**src/rtl/pipeline_pkg.sv**
```systemverilog
// ---------------------------------------------------------------------------
// pipeline_pkg
// Shared types and constants for the pipeline flow controller.
//   pfc_state_t   : controller FSM states (IDLE, MD_BUSY, INT_TAKE)
//   PFC_*_DEF     : default parameter values (interrupt count, mul/div latency,
//                   busy counter width)
//   pfc_idx_w()   : width of an index into an N-entry vector (minimum 1 bit)
// ---------------------------------------------------------------------------
package pipeline_pkg;

    typedef enum logic [1:0] {
        IDLE     = 2'd0,
        MD_BUSY  = 2'd1,
        INT_TAKE = 2'd2
    } pfc_state_t;

    localparam int PFC_NUM_IRQ_DEF = 6;
    localparam int PFC_MUL_LAT_DEF = 5;
    localparam int PFC_DIV_LAT_DEF = 10;
    localparam int PFC_CNT_W_DEF   = 5;

    // A single-entry vector still needs a 1-bit index port.
    function automatic int pfc_idx_w(input int n);
        return (n > 1) ? $clog2(n) : 1;
    endfunction

endpackage

```
**src/rtl/pfc_prio_enc.sv**
```systemverilog
// ---------------------------------------------------------------------------
// pfc_prio_enc
// Combinational lowest-index-wins priority encoder.
// Parameters:
//   NUM_IRQ : number of request lines (1..32)
// Ports:
//   req  in  [NUM_IRQ-1:0]        request vector
//   any  out                      at least one request set
//   idx  out [pfc_idx_w(NUM_IRQ)] index of the lowest set request (0 if none)
// ---------------------------------------------------------------------------
module pfc_prio_enc
    import pipeline_pkg::*;
#(
    parameter int NUM_IRQ = PFC_NUM_IRQ_DEF
) (
    input  logic [NUM_IRQ-1:0]            req,
    output logic                          any,
    output logic [pfc_idx_w(NUM_IRQ)-1:0] idx
);

    localparam int IDX_W = pfc_idx_w(NUM_IRQ);

    // below[i] is set when some request with index < i is active; the winner
    // is the only set request whose below bit is clear.
    logic [NUM_IRQ:0]   below;
    logic [NUM_IRQ-1:0] onehot;

    assign below[0] = 1'b0;

    genvar gi;
    generate
        for (gi = 0; gi < NUM_IRQ; gi++) begin : g_chain
            assign onehot[gi]    = req[gi] & ~below[gi];
            assign below[gi + 1] = below[gi] | req[gi];
        end
    endgenerate

    assign any = below[NUM_IRQ];

    // onehot has at most one bit set, so OR-ing the indices is exact.
    always_comb begin
        idx = '0;
        for (int i = 0; i < NUM_IRQ; i++) begin
            if (onehot[i]) begin
                idx = idx | IDX_W'(i);
            end
        end
    end

endmodule

```
**src/rtl/pipe_flow_ctrl.sv**
```systemverilog
// ---------------------------------------------------------------------------
// pipe_flow_ctrl
// Pipeline flow controller: load-use / multiply-divide stalls, multi-cycle
// mul/div busy tracking and external interrupt acceptance.
//
// Configuration macro:
//   PFC_IRQ_EDGE_EN  defined   -> irq lines are edge-captured into sticky
//                                 pending bits, cleared when taken
//                    undefined -> pending follows irq directly (level mode)
//
// Parameters: NUM_IRQ (1..32), MUL_LAT (>=2), DIV_LAT (>=2), CNT_W (busy
//             counter width, must hold max(MUL_LAT,DIV_LAT)-1)
// Ports:
//   clk            in   rising-edge clock
//   reset          in   asynchronous active-low reset
//   irq            in   [NUM_IRQ] external interrupt lines
//   irq_mask       in   [NUM_IRQ] per-line enable (1 = enabled)
//   exl            in   exception level, blocks acceptance
//   uncertain_jump in   ID holds a branch / register jump
//   load_use       in   load-use hazard in ID
//   md_start       in   ID holds mult/multu/div/divu
//   md_is_div      in   qualifies md_start, 1 = divide
//   md_access      in   ID holds mfhi/mflo/mthi/mtlo
//   pipeline_stall out  hold IF/ID, bubble EX
//   pc_write       out  PC update enable
//   id_flush       out  bubble into ID/EX
//   if_flush       out  flush IF/ID on interrupt entry
//   int_req        out  one-cycle interrupt entry pulse
//   int_cause      out  index of last accepted line
//   md_busy        out  multiply/divide in flight
// ---------------------------------------------------------------------------
module pipe_flow_ctrl
    import pipeline_pkg::*;
#(
    parameter int NUM_IRQ = PFC_NUM_IRQ_DEF,
    parameter int MUL_LAT = PFC_MUL_LAT_DEF,
    parameter int DIV_LAT = PFC_DIV_LAT_DEF,
    parameter int CNT_W   = PFC_CNT_W_DEF
) (
    input  logic                          clk,
    input  logic                          reset,
    input  logic [NUM_IRQ-1:0]            irq,
    input  logic [NUM_IRQ-1:0]            irq_mask,
    input  logic                          exl,
    input  logic                          uncertain_jump,
    input  logic                          load_use,
    input  logic                          md_start,
    input  logic                          md_is_div,
    input  logic                          md_access,
    output logic                          pipeline_stall,
    output logic                          pc_write,
    output logic                          id_flush,
    output logic                          if_flush,
    output logic                          int_req,
    output logic [pfc_idx_w(NUM_IRQ)-1:0] int_cause,
    output logic                          md_busy
);

    localparam int IDX_W = pfc_idx_w(NUM_IRQ);

    // Counter reload values: the busy state lasts count+1 cycles.
    localparam logic [CNT_W-1:0] MUL_CNT = CNT_W'(MUL_LAT - 1);
    localparam logic [CNT_W-1:0] DIV_CNT = CNT_W'(DIV_LAT - 1);

    pfc_state_t         state_reg, state_next;
    logic [CNT_W-1:0]   count_reg, count_next;
    logic [IDX_W-1:0]   cause_reg, cause_next;

    logic [NUM_IRQ-1:0] pending;
    logic [NUM_IRQ-1:0] eligible;
    logic               elig_any;
    logic [IDX_W-1:0]   elig_idx;
    logic               md_go;
    logic               accept;

    // -----------------------------------------------------------------------
    // Pending interrupt source
    // -----------------------------------------------------------------------
`ifdef PFC_IRQ_EDGE_EN
    logic [NUM_IRQ-1:0] irq_prev_reg;
    logic [NUM_IRQ-1:0] pending_reg, pending_next;
    logic [NUM_IRQ-1:0] irq_rise;
    logic [NUM_IRQ-1:0] clr_mask;

    assign irq_rise = irq & ~irq_prev_reg;

    // The bit being serviced is cleared during the int_req cycle.
    genvar gi;
    generate
        for (gi = 0; gi < NUM_IRQ; gi++) begin : g_clr
            assign clr_mask[gi] = int_req && (cause_reg == IDX_W'(gi));
        end
    endgenerate

    // A fresh edge wins over a clear of the same bit.
    assign pending_next = (pending_reg & ~clr_mask) | irq_rise;

    always_ff @(posedge clk or negedge reset) begin
        if (!reset) begin
            irq_prev_reg <= '0;
            pending_reg  <= '0;
        end else begin
            irq_prev_reg <= irq;
            pending_reg  <= pending_next;
        end
    end

    // The edge seen this cycle is already eligible, so edge mode takes an
    // interrupt with the same one-cycle latency as level mode.
    assign pending = pending_reg | irq_rise;
`else
    assign pending = irq;
`endif

    assign eligible = pending & irq_mask;

    pfc_prio_enc #(
        .NUM_IRQ (NUM_IRQ)
    ) u_prio_enc (
        .req (eligible),
        .any (elig_any),
        .idx (elig_idx)
    );

    // -----------------------------------------------------------------------
    // FSM: state register
    // -----------------------------------------------------------------------
    always_ff @(posedge clk or negedge reset) begin
        if (!reset) begin
            state_reg <= IDLE;
            count_reg <= '0;
            cause_reg <= '0;
        end else begin
            state_reg <= state_next;
            count_reg <= count_next;
            cause_reg <= cause_next;
        end
    end

    // Launch/accept qualifiers. md_start has priority over an interrupt in
    // the same cycle; the interrupt simply stays eligible.
    assign md_go  = (state_reg == IDLE) && md_start && !pipeline_stall;
    assign accept = (state_reg == IDLE) && elig_any && !exl &&
                    !uncertain_jump && !load_use && !md_start;

    // -----------------------------------------------------------------------
    // FSM: next-state logic
    // -----------------------------------------------------------------------
    always_comb begin
        state_next = state_reg;
        count_next = count_reg;
        cause_next = cause_reg;
        case (state_reg)
            IDLE: begin
                if (md_go) begin
                    state_next = MD_BUSY;
                    count_next = md_is_div ? DIV_CNT : MUL_CNT;
                end else if (accept) begin
                    state_next = INT_TAKE;
                    cause_next = elig_idx;
                end
            end
            MD_BUSY: begin
                if (count_reg == '0) begin
                    state_next = IDLE;
                end else begin
                    count_next = count_reg - CNT_W'(1);
                end
            end
            INT_TAKE: begin
                state_next = IDLE;
            end
            default: begin
                state_next = IDLE;
            end
        endcase
    end

    // -----------------------------------------------------------------------
    // FSM: outputs
    // -----------------------------------------------------------------------
    always_comb begin
        md_busy        = (state_reg == MD_BUSY);
        int_req        = (state_reg == INT_TAKE);
        if_flush       = (state_reg == INT_TAKE);
        pipeline_stall = load_use | (md_busy & (md_start | md_access));
        pc_write       = !pipeline_stall;
        id_flush       = pipeline_stall;
    end

    assign int_cause = cause_reg;

endmodule

```
**config.mk**
```make
export PLATFORM = asap7
export DESIGN_NAME = pipe_flow_ctrl
export DESIGN_NICKNAME = d
export VERILOG_FILES = /design/src/rtl/pipeline_pkg.sv /design/src/rtl/pfc_prio_enc.sv /design/src/rtl/pipe_flow_ctrl.sv
export SDC_FILE = /design/constraint.sdc
export NUM_CORES = 1
export LEC_CHECK = 0
export ABC_AREA = 1
export BUFFER_PORTS_ARGS = -buffer_cell BUFx2_ASAP7_75t_R
export CAP_MARGIN = 20
export CORE_ASPECT_RATIO = 0.75
export CORE_MARGIN = 0.75
export CORE_UTILIZATION = 25
export CORNER = BC
export CTS_BUF_LIST = BUFx16f_ASAP7_75t_R
export CTS_CLUSTER_DIAMETER = 10
export DETAILED_ROUTE_END_ITERATION = 8
export GPL_ROUTABILITY_DRIVEN = 0
export PLACE_DENSITY = 0.49
export SLEW_MARGIN = 40
export SYNTH_ARGS = -nofsm -noshare
export SYNTH_HDL_FRONTEND = slang
export SYNTH_SLANG_ARGS = --single-unit
```
**constraint.sdc**
```tcl
# times in ps, capacitances in fF
create_clock -name clk -period 190 [get_ports clk]
set_input_delay 9.5 -clock clk [delete_from_list [all_inputs] [get_ports clk]]
set_output_delay 9.5 -clock clk [all_outputs]
set_load 3 [all_outputs]
```
# Word level (Yosys, flattened, before mapping)

Cells that the tools add are included.
Widths: inputs -> output; s select.

Add/subtract/negate cells: 1
Equality and inequality tests: 6
Multiplexer cells: 13
Bitwise gates (word level): 20
Reductions and logical operators: 18

Operators with widths:

| cell                | number |
|---|---|
| $mux 2              | 5 |
| $mux 5              | 2 |
| $pmux 5 s2          | 1 |
| $logic_and 1x1->1   | 7 |
| $or 1x1->1          | 7 |
| $and 1x1->1         | 6 |
| $and 6x6->6         | 1 |
| $mux 3              | 2 |
| $not 1->1           | 6 |
| $reduce_and 3->1    | 2 |
| $logic_not 1->1     | 5 |
| $logic_not 5->1     | 1 |
| $sub 5x1->5 const B | 1 |
| $mux 4              | 1 |
| $ne 2x2->1 const B  | 2 |
| $pmux 2 s2          | 1 |
| $ne 3x3->1 const B  | 1 |
| $eq 2x1->1 const B  | 1 |
| $eq 2x2->1 const B  | 1 |
| $logic_not 2->1     | 1 |
| $ne 2x1->1 const B  | 1 |
| $reduce_and 2->1    | 1 |
| $reduce_bool 2->1   | 1 |
| $mux 1              | 1 |

Bits in registers: 10
Input bits: 20
Output and inout port bits: 9
Word-level logic and storage cells: 61

# Logic depth before layout (Yosys ltp)

Gate-level depths: netlist of run 1.

Depth after elaboration: 14
Depth in mapped cells: 7
Mapped depth without buffers: 7

# Hierarchy

From an unflattened synthesis of run 1, not the netlist that was laid out.

Cell total of the unflattened synthesis: 94
Area, all modules: 11.737 µm²

Modules (own cells, without submodules):

| module         | instances | cells an instance | area an instance (µm²) |
|---|---|---|---|
| pipe_flow_ctrl | 1         | 79                | 10.191 |
| pfc_prio_enc   | 1         | 15                | 1.545 |

# Worst setup path before layout of run 1

Ideal clock, no wire load.

Path kind: register to register
From: reg state_reg[1]
To: reg count_reg[2]
Library setup time: 15.0 ps
Arrival time: 142.8 ps
Slack: 32.2 ps
Stages on the path, launching flop included: 8
Clock period less this slack: 157.8 ps
Cells stage by stage: DFFASRHQNx1 INVx3 NOR2x2 INVx6 NAND2x1 OA21x2 NAND2x1 NAND2x2

Cells in the longest elaborated chain, start to end: 7

Ends and longest elaborated chain:

| item                              | line                  | text |
|---|---|---|
| start: declaration                | pipe_flow_ctrl.sv:65  | `pfc_state_t state_reg, state_next;` |
| start signal: assignment          | pipe_flow_ctrl.sv:134 | `state_reg <= state_next;` |
| $eq 2x1->1 *                      | pipe_flow_ctrl.sv:183 | `md_busy = (state_reg == MD_BUSY);` |
| net md_busy                       | pipe_flow_ctrl.sv:56  | `output logic md_busy` |
| $and 1x1->1                       | pipe_flow_ctrl.sv:186 | `pipeline_stall = load_use \| (md_busy & (md_start \| md_access));` |
| $or 1x1->1                        | pipe_flow_ctrl.sv:186 |  |
| $logic_not 1->1                   | pipe_flow_ctrl.sv:142 | `assign md_go = (state_reg == IDLE) && md_start && !pipeline_stall;` |
| $logic_and 1x1->1                 | pipe_flow_ctrl.sv:142 |  |
| $ne 2x2->1 (no source line)       | -                     |  |
| $reduce_and 3->1 (no source line) | -                     |  |
| end signal: assignment            | pipe_flow_ctrl.sv:135 | `count_reg <= count_next;` |
| end: declaration                  | pipe_flow_ctrl.sv:66  | `logic [CNT_W-1:0] count_reg, count_next;` |

The timed path passes the listed nets; every way through them passes the cells marked *.
A chain may end at the register's enable or synchronous reset.

# Worst setup path in the final report of run 1

From: reg state_reg[1]
To: out pc_write

Cells in the longest elaborated chain, start to end: 4

Ends and longest elaborated chain:

| item             | line                  | text |
|---|---|---|
| $eq 2x1->1       | pipe_flow_ctrl.sv:183 |  |
| $and 1x1->1      | pipe_flow_ctrl.sv:186 |  |
| $or 1x1->1       | pipe_flow_ctrl.sv:186 |  |
| $logic_not 1->1  | pipe_flow_ctrl.sv:187 | `pc_write = !pipeline_stall;` |
| end: declaration | pipe_flow_ctrl.sv:51  | `output logic pc_write,` |

No other way between the ends.

==> results of run 1 <==
[per-stage QoR]
step,worst slack [ps],util
global route,21.5,0.366
floorplan,32.2,-
detailed placement,28.6,0.340
global placement,31.7,0.340
CTS,26.5,0.366
finish,27.2,0.366
[timing repair]
| item | CTS | global route |
|---|---|---|
| setup buffers | 0 | 0 |
| hold endpoints to repair | 10 | 0 |
| hold buffers | 2 | 0 |
| endpoints found under the setup margin | 0 | 0 |
[metal layers]
| layer | share of wire | wire (µm) | track usage | up-vias |
|---|---|---|---|---|
| M1 | - | - | - | 353 |
| M2 | 0.46 | 93 | 0.0866 | 437 |
| M3 | 0.42 | 85 | 0.0680 | 36 |
| M4 | 0.088 | 18 | 0.0229 | 14 |
| M5 | 0.034 | 7 | 0.0140 | 0 |
| M6 | 0 | 0 | 0 | 0 |
| M7 | 0 | 0 | 0 | - |
[report_power, final]
group          leakage (nW)  switching, mW  internal, mW
clock network          1.01         0.0423         0.145
logic                  6.32          0.192         0.130
registers              1.11         0.0307         0.111
[how the worst max path moves through the flow]
| stage | from | endpoint | slack [ps] | depth (start not counted) |
|---|---|---|---|---|
| detailed placement | state_reg[1] | count_reg[2] | 29 | 7 |
| floorplan | state_reg[1] | count_reg[2] | 32 | 7 |
| global route | state_reg[1] | pc_write | 21 | 5 |
| CTS | state_reg[1] | pc_write | 26 | 5 |
| finish | state_reg[1] | pc_write | 27 | 5 |
| global placement | count_reg[1] | count_reg[2] | 32 | 5 |
[logic make-up after synthesis]
family          Yosys count  synth area share
simple gates             44             0.396
compound gates           17             0.171
buf+inv                  17            0.0774
flops                    10             0.325
xor+xnor                  2            0.0275
other cells               1           0.00375
[critical path, delay by kind of cell (launching register included)]
family          cells  cell delay, ps
compound gates      1              23
buf+inv             3              34
flops               1              52
simple gates        1              16
[cell usage in the layout (no fill, tap or decap), types with 2 or more instances in the layout]
cell,instances
DFFASRHQNx1_ASAP7_75t_R,10
AOI21x1_ASAP7_75t_R,4
NOR3x1_ASAP7_75t_R,2
BUFx16f_ASAP7_75t_R,3
OR2x2_ASAP7_75t_R,2
AND2x2_ASAP7_75t_R,3
BUFx2_ASAP7_75t_R,30
INVx1_ASAP7_75t_R,13
NOR2x2_ASAP7_75t_R,2
TIEHIx1_ASAP7_75t_R,10
AO21x1_ASAP7_75t_R,2
XOR2x2_ASAP7_75t_R,2
OAI21x1_ASAP7_75t_R,8
NOR2x1_ASAP7_75t_R,8
NAND3x1_ASAP7_75t_R,3
NAND2x1_ASAP7_75t_R,20
[cell type report]
class / count / area share
clock buffer: 3 / 0.0588
clock inverter: 1 / 0.00357
inverter: 15 / 0.0463
multi-input combinational: 63 / 0.424
sequential: 10 / 0.232
tap: 42 / 0.0749
tie: 10 / 0.0267
timing repair buffer: 30 / 0.134
==> metrics.log, run 1 <==
[metrics] run status: finished, final reports clean
[metrics] RSZ-0062 raised after global routing: false
[metrics] port bufs: 28
[metrics] clock edge transition at the registers on the reported setup and hold paths: 6 ps
[metrics] worst IR drop on VDD: 9240 µV
[metrics] Crit. End Element: output port
[metrics] number of vias per cell after detailed routing: 4.83
[metrics] min Tclk post-route: 163 ps
[metrics] largest fanout on the critical path: 5
[metrics] maximum number of buffers from clock root to sink: 2
[metrics] chip height: 7.42 µm
[metrics] all-layer global routing usage: 0.0387
[metrics] final hold slack: 6.18 ps
[metrics] Die Wd: 9.39 µm
[metrics] max FFs per register: 5
[metrics] instance count after placement with tap cells included: 168
[metrics] total chip power: 651 µW
[metrics] first-pass iteration count of the detailed router: 2
[metrics] gate count of the mapped netlist: 91
[metrics] placeable core region: 44.7 µm²
[metrics] Detail Route Antenna Nets: 0
[metrics] most used standard cell by instance count after synthesis: NAND2x1_ASAP7_75t_R
[metrics] Final #Nets: 153
[metrics] reg-to-reg startpoint: state_reg[1]
[metrics] Gates resized, CTS repair: 0
[metrics] Most used DFF post-synth: DFFASRHQNx1_ASAP7_75t_R
[metrics] Crit path largest cell delay: 52 ps
[metrics] area added between synthesis and finish: 40.1%
[metrics] post-route fraction of the period consumed by the critical path: 0.857
[metrics] TritonCTS clock tree: done
[metrics] global-route wire length before repair: 352 µm
[metrics] number of I/O pins: 29
[metrics] number of buffers inserted during clock tree synthesis: 3
[metrics] classification of the worst setup path: reg -> out
[metrics] Slowest cell on crit path: DFFASRHQNx1_ASAP7_75t_R
[metrics] Leak: 8.43 nW
[metrics] Yosys top cell area share: 0.325
[metrics] GR Overflow Total: 0
[metrics] library cell used as clock root buffer: BUFx16f_ASAP7_75t_R
[metrics] library cell occupying the most area in the post-synthesis netlist: DFFASRHQNx1_ASAP7_75t_R
[metrics] detailed-route via count: 840
[metrics] pin count of the biggest net entering global routing: 11
[metrics] transition time of the tightest slew-check pin: 52.7 ps
[metrics] number of maximum-capacitance constraint violations: 0
[metrics] register-to-register setup slack: 28 ps
[metrics] post-route standard cell area excluding fillers: 16.4 µm²
[metrics] average instance area after synthesis: 0.128 µm²
[metrics] combined area of the multi-input logic cells: 6.94 µm²
[metrics] sequential standard cell area: 3.79 µm²
[metrics] most used standard cells in the synthesized netlist: NAND2x1_ASAP7_75t_R (20), INVx1_ASAP7_75t_R (13), DFFASRHQNx1_ASAP7_75t_R (10)
[metrics] vias in the first global route: 888
[metrics] final number of hold-violating endpoints: 0
[metrics] number of standard cells in the layout, taps in and fillers out: 174
[metrics] Yosys Warn Count: 1
[metrics] setup skew after layout: 0.909 ps
[metrics] antenna fix cells: 0
[metrics] post-place instance area: 15.2 µm²
[metrics] Routed Wire Length: 204 µm
[metrics] DRC: 0
[metrics] final-layout setup total negative slack: 0 ps
[metrics] number of different library cells in the post-synthesis netlist: 24
[metrics] total half-perimeter wirelength after legalization and detailed placement: 179 µm
[metrics] achievable frequency: 6140 MHz
[metrics] Die ar.: 69.7 µm²
[metrics] detailed-route wire length per cell: 1.17 µm
[metrics] initial standard-cell utilization of the core: 0.261
[metrics] clk sink count: 10
[metrics] async set or reset register ratio after synthesis: 1.00
[metrics] endpoint of the worst-slack reg-to-reg timing path: count_reg[2]
[metrics] worst path cell trace: INVx3 > NOR2x2 > AO21x1 > INVx1 > BUFx2
[metrics] Reg2Reg Depth: 7
[metrics] Pwr Density: 39800 mW/mm²
[metrics] initial drt markers: 1
[metrics] maximum level of the CTS H-tree: 1
[metrics] placement row count: 21
[metrics] Tightest Hold Check Type: in -> async
[metrics] fraction of final layout cells sized beyond drive strength 1: 0.379
[metrics] number of pins exceeding their max-slew limit in the final report: 0
[metrics] post-synthesis instance area: 11.7 µm²
[metrics] arrival time worst endpoint: 153 ps
[metrics] share of the yosys chip area belonging to registers: 0.325
[metrics] FILL cells: 235
[metrics] clock network latency to the later pin of the worst-skew pair: 27 ps
[metrics] Critical Path Start Type: flop
[metrics] Required @ worst endpoint: 181 ps
[metrics] post-synthesis sequential element count: 10
[metrics] Finish-stage setup viols: 0
[metrics] cells taking the most area after synthesis: DFFASRHQNx1_ASAP7_75t_R (32%), NAND2x1_ASAP7_75t_R (15%), OAI21x1_ASAP7_75t_R (8.0%)
[metrics] worst-case headroom to the max-slew limit: 0.835
No activity file was read; power rests on OpenSTA's default activity.
==> inputs of run 2 (changes only) <==
Settings changed: BUFFER_PORTS_ARGS -buffer_cell BUFx2_ASAP7_75t_R to unset, DONT_BUFFER_PORTS set to 1, PLACE_DENSITY 0.49 to 0.44.
==> run 2 against run 1 <==
Count of clock-buffer cells in the layout stayed put. Highest routed layer unchanged. Critical endpoint unchanged. First-iteration DRC count stayed put. Largest power group unchanged. Critical path type unchanged. Routed wire length is 9.8% lower.
==> metrics.log, run 2 (synthesis results as in run 1) <==
[metrics] run status: finished, final reports clean
[metrics] clock network latency to the later pin of the worst-skew pair: 27 ps
[metrics] Crit. End Element: output port
[metrics] Tightest Hold Check Type: in -> reg
[metrics] setup skew after layout: 1.03 ps
[metrics] Detail Route Antenna Nets: 0
[metrics] combined area of the multi-input logic cells: 6.94 µm²
[metrics] Layout Utilization: 0.322
[metrics] maximum number of buffers from clock root to sink: 2
[metrics] first-pass iteration count of the detailed router: 2
[metrics] detailed-route wire length per cell: 1.25 µm
[metrics] Reg2Reg Depth: 7
[metrics] worst IR drop on VDD: 9820 µV
[metrics] classification of the worst setup path: reg -> out
[metrics] library cell used as clock root buffer: BUFx16f_ASAP7_75t_R
[metrics] Critical Path Start Type: flop
[metrics] Die Wd: 9.39 µm
[metrics] commonest non-fill, non-tap cell in the layout: NAND2x1_ASAP7_75t_R
[metrics] achievable frequency: 5660 MHz
[metrics] area added between synthesis and finish: 23.2%
[metrics] transition time of the tightest slew-check pin: 53.1 ps
[metrics] Routed Wire Length: 184 µm
[metrics] final number of hold-violating endpoints: 0
[metrics] total half-perimeter wirelength after legalization and detailed placement: 159 µm
[metrics] fraction of final layout cells sized beyond drive strength 1: 0.219
[metrics] worst path cell trace: INVx3 > NOR2x2 > AO21x1 > INVx1
[metrics] global-route wire length before repair: 327 µm
[metrics] RSZ-0062 raised after global routing: false
[metrics] post-route fraction of the period consumed by the critical path: 0.929
[metrics] Pwr Density: 43100 mW/mm²
[metrics] worst-case setup margin in the final layout: 13.4 ps
[metrics] chip height: 7.42 µm
[metrics] Leak: 7.19 nW
[metrics] initial drt markers: 1
[metrics] arrival time worst endpoint: 167 ps
[metrics] clock edge transition at the registers on the reported setup and hold paths: 6 ps
[metrics] port bufs: 0
[metrics] sequential standard cell area: 3.79 µm²
[metrics] Post-CTS Setup Repair Bufs: 0
[metrics] min Tclk post-route: 177 ps
[metrics] DRC: 0
[metrics] antenna fix cells: 0
[metrics] Finish-stage setup viols: 0
[metrics] FILL cells: 218
[metrics] number of pins exceeding their max-slew limit in the final report: 0
[metrics] vias in the first global route: 778
[metrics] placement row count: 21
[metrics] Die ar.: 69.7 µm²
[metrics] GR Overflow Total: 0
[metrics] number of buffers inserted during clock tree synthesis: 3
[metrics] clk sink count: 10
[metrics] max FFs per register: 5
[metrics] number of I/O pins: 29
[metrics] TritonCTS clock tree: done
[metrics] total chip power: 620 µW
[metrics] largest fanout on the critical path: 5
[metrics] detailed-route via count: 739
[metrics] number of maximum-capacitance constraint violations: 0
[metrics] commonest cells after routing, fill and taps aside: NAND2x1_ASAP7_75t_R (20), INVx1_ASAP7_75t_R (13), DFFASRHQNx1_ASAP7_75t_R (10), TIEHIx1_ASAP7_75t_R (10)
[metrics] final-layout setup total negative slack: 0 ps
[metrics] Final #Nets: 126
[metrics] Crit path largest cell delay: 52 ps
[metrics] all-layer global routing usage: 0.0359
[metrics] maximum level of the CTS H-tree: 1
[metrics] number of vias per cell after detailed routing: 5.03
[metrics] initial standard-cell utilization of the core: 0.261
[metrics] hold path depth: 3
[metrics] Required @ worst endpoint: 181 ps
[metrics] placeable core region: 44.7 µm²
[metrics] Slowest cell on crit path: DFFASRHQNx1_ASAP7_75t_R
[metrics] DP Worst Slack: 24.9 ps
[metrics] register-to-register setup slack: 23 ps
[metrics] worst-case headroom to the max-slew limit: 0.834
[metrics] pin count of the biggest net entering global routing: 11
-- run 2: cell types whose count changed in the layout (fill, tap and decap cells not counted) --
cell	change
BUFx2_ASAP7_75t_R	-27
-- run 2: through the flow --
step	hold WS [ps]	cells	area, µm²
floorplan	-7.40	100	12.1
global placement	-7.21	140	13.2
detailed placement	-7.22	140	13.2
CTS	2.57	147	14.4
global route	2.76	147	14.4
finish	2.46	147	14.4
-- run 2: where the power goes --
group / switching, mW / internal [mW]
clock: 0.0418 / 0.145
sequential: 0.0308 / 0.111
combinational: 0.184 / 0.108
-- run 2: final timing paths --
path | from | end
max | state_reg[1] | pc_write
min | md_start | count_reg[1]
max reg2reg | state_reg[1] | count_reg[2]
min reg2reg | int_cause[1] | int_cause[1]
max in group asynchronous | reset | int_cause[2]
min in group asynchronous | reset | count_reg[2]
-- run 2: repair_timing --
action	4_1_cts	5_1_grt
gates resized for setup	0	0
hold buffers	3	0
setup endpoints to repair	0	0
endpoints found under the hold margin	10	0
-- run 2: metal layers --
| metal | track usage | wire, µm | vias to the layer above |
|---|---|---|---|
| M1 | - | - | 299 |
| M5 | 0.0188 | 11 | 0 |
| M7 | 0 | 0 | - |
| M4 | 0.0205 | 21 | 16 |
| M6 | 0 | 0 | 0 |
| M2 | 0.0780 | 75 | 381 |
| M3 | 0.0613 | 75 | 43 |
-- run 2: worst max-delay path: cells and delay by family (launching register included) --
family                 cells  cell delay (ps)
AOI/OAI and AO/OA          1               36
and+or+nand+nor            1               19
buffers and inverters      2               32
DFF                        1               52
-- run 2: area by class of cell --
cell class	instances	area share
Tap cell	42	0.0851
Clock inverter	1	0.00405
Timing Repair Buffer	3	0.0152
Sequential cell	10	0.263
Multi-Input combinational cell	63	0.482
Clock buffer	3	0.0669
Inverter	15	0.0527
Tie cell	10	0.0304
==> inputs of run 3 (changes only) <==
Settings changed: SETUP_SLACK_MARGIN set to 20.0.
==> run 3 against run 2 <==
Cell count grew 0.68%. Routed wire length is the same. Clock power is essentially flat. Fmax grew 7.0%. Via count grew 1.1%. Core utilization grew 0.36 points. Sequential cell count is the same. Register-to-register slack gained 5 ps. Critical endpoint unchanged.
==> metrics.log, run 3 (synthesis results as in run 1) <==
[metrics] classification of the worst setup path: reg -> out
[metrics] port bufs: 0
[metrics] placeable core region: 44.7 µm²
[metrics] initial drt markers: 1
[metrics] first-pass iteration count of the detailed router: 2
[metrics] Final #Nets: 127
[metrics] Critical Path Start Type: flop
[metrics] number of buffers inserted during clock tree synthesis: 3
[metrics] library cell used as clock root buffer: BUFx16f_ASAP7_75t_R
[metrics] min Tclk post-route: 165 ps
[metrics] number of maximum-capacitance constraint violations: 0
[metrics] worst path bufs/invs: 2
[metrics] Die ar.: 69.7 µm²
[metrics] area added between synthesis and finish: 24.6%
[metrics] Finish-stage setup viols: 0
[metrics] detailed-route wire length per cell: 1.24 µm
[metrics] Crit path largest cell delay: 52 ps
[metrics] chip height: 7.42 µm
[metrics] total chip power: 624 µW
[metrics] max FFs per register: 5
[metrics] Crit. End Element: output port
[metrics] largest fanout on the critical path: 5
[metrics] Min-Delay Startpoint: md_start
[metrics] reg-to-reg startpoint: count_reg[1]
[metrics] Tightest Hold Check Type: in -> reg
[metrics] antenna fix cells: 0
[metrics] number of vias per cell after detailed routing: 5.05
[metrics] FILL cells: 215
[metrics] clk sink count: 10
[metrics] placement row count: 21
[metrics] initial standard-cell utilization of the core: 0.261
[metrics] number of I/O pins: 29
[metrics] commonest non-fill, non-tap cell in the layout: NAND2x1_ASAP7_75t_R
[metrics] DRC: 0
[metrics] end point of the most critical hold path: count_reg[1]
[metrics] cell family with most CP delay: flip-flops
[metrics] final number of hold-violating endpoints: 0
[metrics] setup skew after layout: 1.05 ps
[metrics] all-layer global routing usage: 0.0359
[metrics] commonest cells after routing, fill and taps aside: NAND2x1_ASAP7_75t_R (19), INVx1_ASAP7_75t_R (12), DFFASRHQNx1_ASAP7_75t_R (10), TIEHIx1_ASAP7_75t_R (10)
[metrics] maximum number of buffers from clock root to sink: 2
[metrics] post-route fraction of the period consumed by the critical path: 0.868
[metrics] fraction of final layout cells sized beyond drive strength 1: 0.255
[metrics] total half-perimeter wirelength after legalization and detailed placement: 159 µm
[metrics] Pwr Density: 42900 mW/mm²
[metrics] Die Wd: 9.39 µm
[metrics] hold path depth: 3
[metrics] worst IR drop on VDD: 9890 µV
[metrics] arrival time worst endpoint: 155 ps
[metrics] pin count of the biggest net entering global routing: 11
[metrics] register-to-register setup slack: 28 ps
[metrics] Routed Wire Length: 184 µm
[metrics] vias in the first global route: 778
[metrics] run status: finished, final reports clean
[metrics] clock network latency to the later pin of the worst-skew pair: 27 ps
[metrics] clock edge transition at the registers on the reported setup and hold paths: 6 ps
[metrics] Slowest cell on crit path: DFFASRHQNx1_ASAP7_75t_R
[metrics] transition time of the tightest slew-check pin: 53.1 ps
[metrics] GR Overflow Total: 0
[metrics] worst-case headroom to the max-slew limit: 0.834
[metrics] maximum level of the CTS H-tree: 1
[metrics] Leak: 7.34 nW
[metrics] endpoint of the worst-slack reg-to-reg timing path: count_reg[2]
[metrics] RSZ-0062 raised after global routing: false
[metrics] number of pins exceeding their max-slew limit in the final report: 0
[metrics] worst path cell trace: INVx3 > NOR2x2 > AO21x2 > INVx2
[metrics] Detail Route Antenna Nets: 0
[metrics] detailed-route via count: 747
[metrics] TritonCTS clock tree: done
[metrics] final-layout setup total negative slack: 0 ps
[metrics] Reg2Reg Depth: 5
[metrics] achievable frequency: 6060 MHz
[metrics] global-route wire length before repair: 327 µm
[metrics] Required @ worst endpoint: 181 ps
-- run 3: metrics by stage --
step	setup slack [ps]	hold WS, ps	std cells	area [µm²]	utilization
finish	25.0	2.45	148	14.6	0.326
global route	20.4	2.77	148	14.6	0.326
CTS	22.9	2.57	147	14.4	0.323
detailed placement	24.9	-7.22	140	13.2	0.294
global placement	27.1	-7.21	140	13.2	0.294
floorplan	32.2	-7.40	100	12.1	-
-- run 3: repair_timing --
action,4_1_cts,5_1_grt
setup buffers,0,0
endpoints found under the hold margin,10,1
pin swaps,1,1
gates cloned,0,0
resized for setup,2,1
endpoints found under the setup margin,1,2
hold buffers,3,1
-- run 3: where the power goes --
part           leakage (nW)  total, mW  switching, mW  internal (mW)
combinational          5.22      0.296          0.186          0.109
clock                  1.01      0.187         0.0417          0.145
sequential             1.11      0.142         0.0307          0.111
-- run 3: area by class of cell --
class | count | area [µm²] | share of cell area
Sequential cell | 10 | 3.79 | 0.261
Tap cell | 42 | 1.22 | 0.0842
Multi-Input combinational cell | 63 | 7.01 | 0.482
Clock buffer | 3 | 0.962 | 0.0661
Inverter | 15 | 0.773 | 0.0531
Tie cell | 10 | 0.437 | 0.0301
Clock inverter | 1 | 0.0583 | 0.00401
Timing Repair Buffer | 4 | 0.292 | 0.0200
-- run 3: worst max-delay path by stage --
stage,from,endpoint,slack (ps),cells past startpoint
floorplan,state_reg[1],count_reg[2],32,7
global placement,state_reg[1],count_reg[2],27,7
detailed placement,state_reg[1],count_reg[2],25,7
CTS,state_reg[1],pc_write,23,4
global route,state_reg[1],pc_write,20,4
finish,state_reg[1],pc_write,25,4
-- run 3: worst reg2reg max path, delay by kind of cell (launching register included) --
family / cells / stage delay (ps)
compound gates: 1 / 16
xor+xnor: 1 / 30
flops: 1 / 52
simple gates: 3 / 49
-- run 3: layer usage --
metal | vias up | track usage | wire, µm
M3 | 43 | 0.0613 | 76
M1 | 301 | - | -
M7 | - | 0 | 0
M5 | 0 | 0.0188 | 11
M4 | 16 | 0.0205 | 21
M2 | 387 | 0.0780 | 76
M6 | 0 | 0 | 0
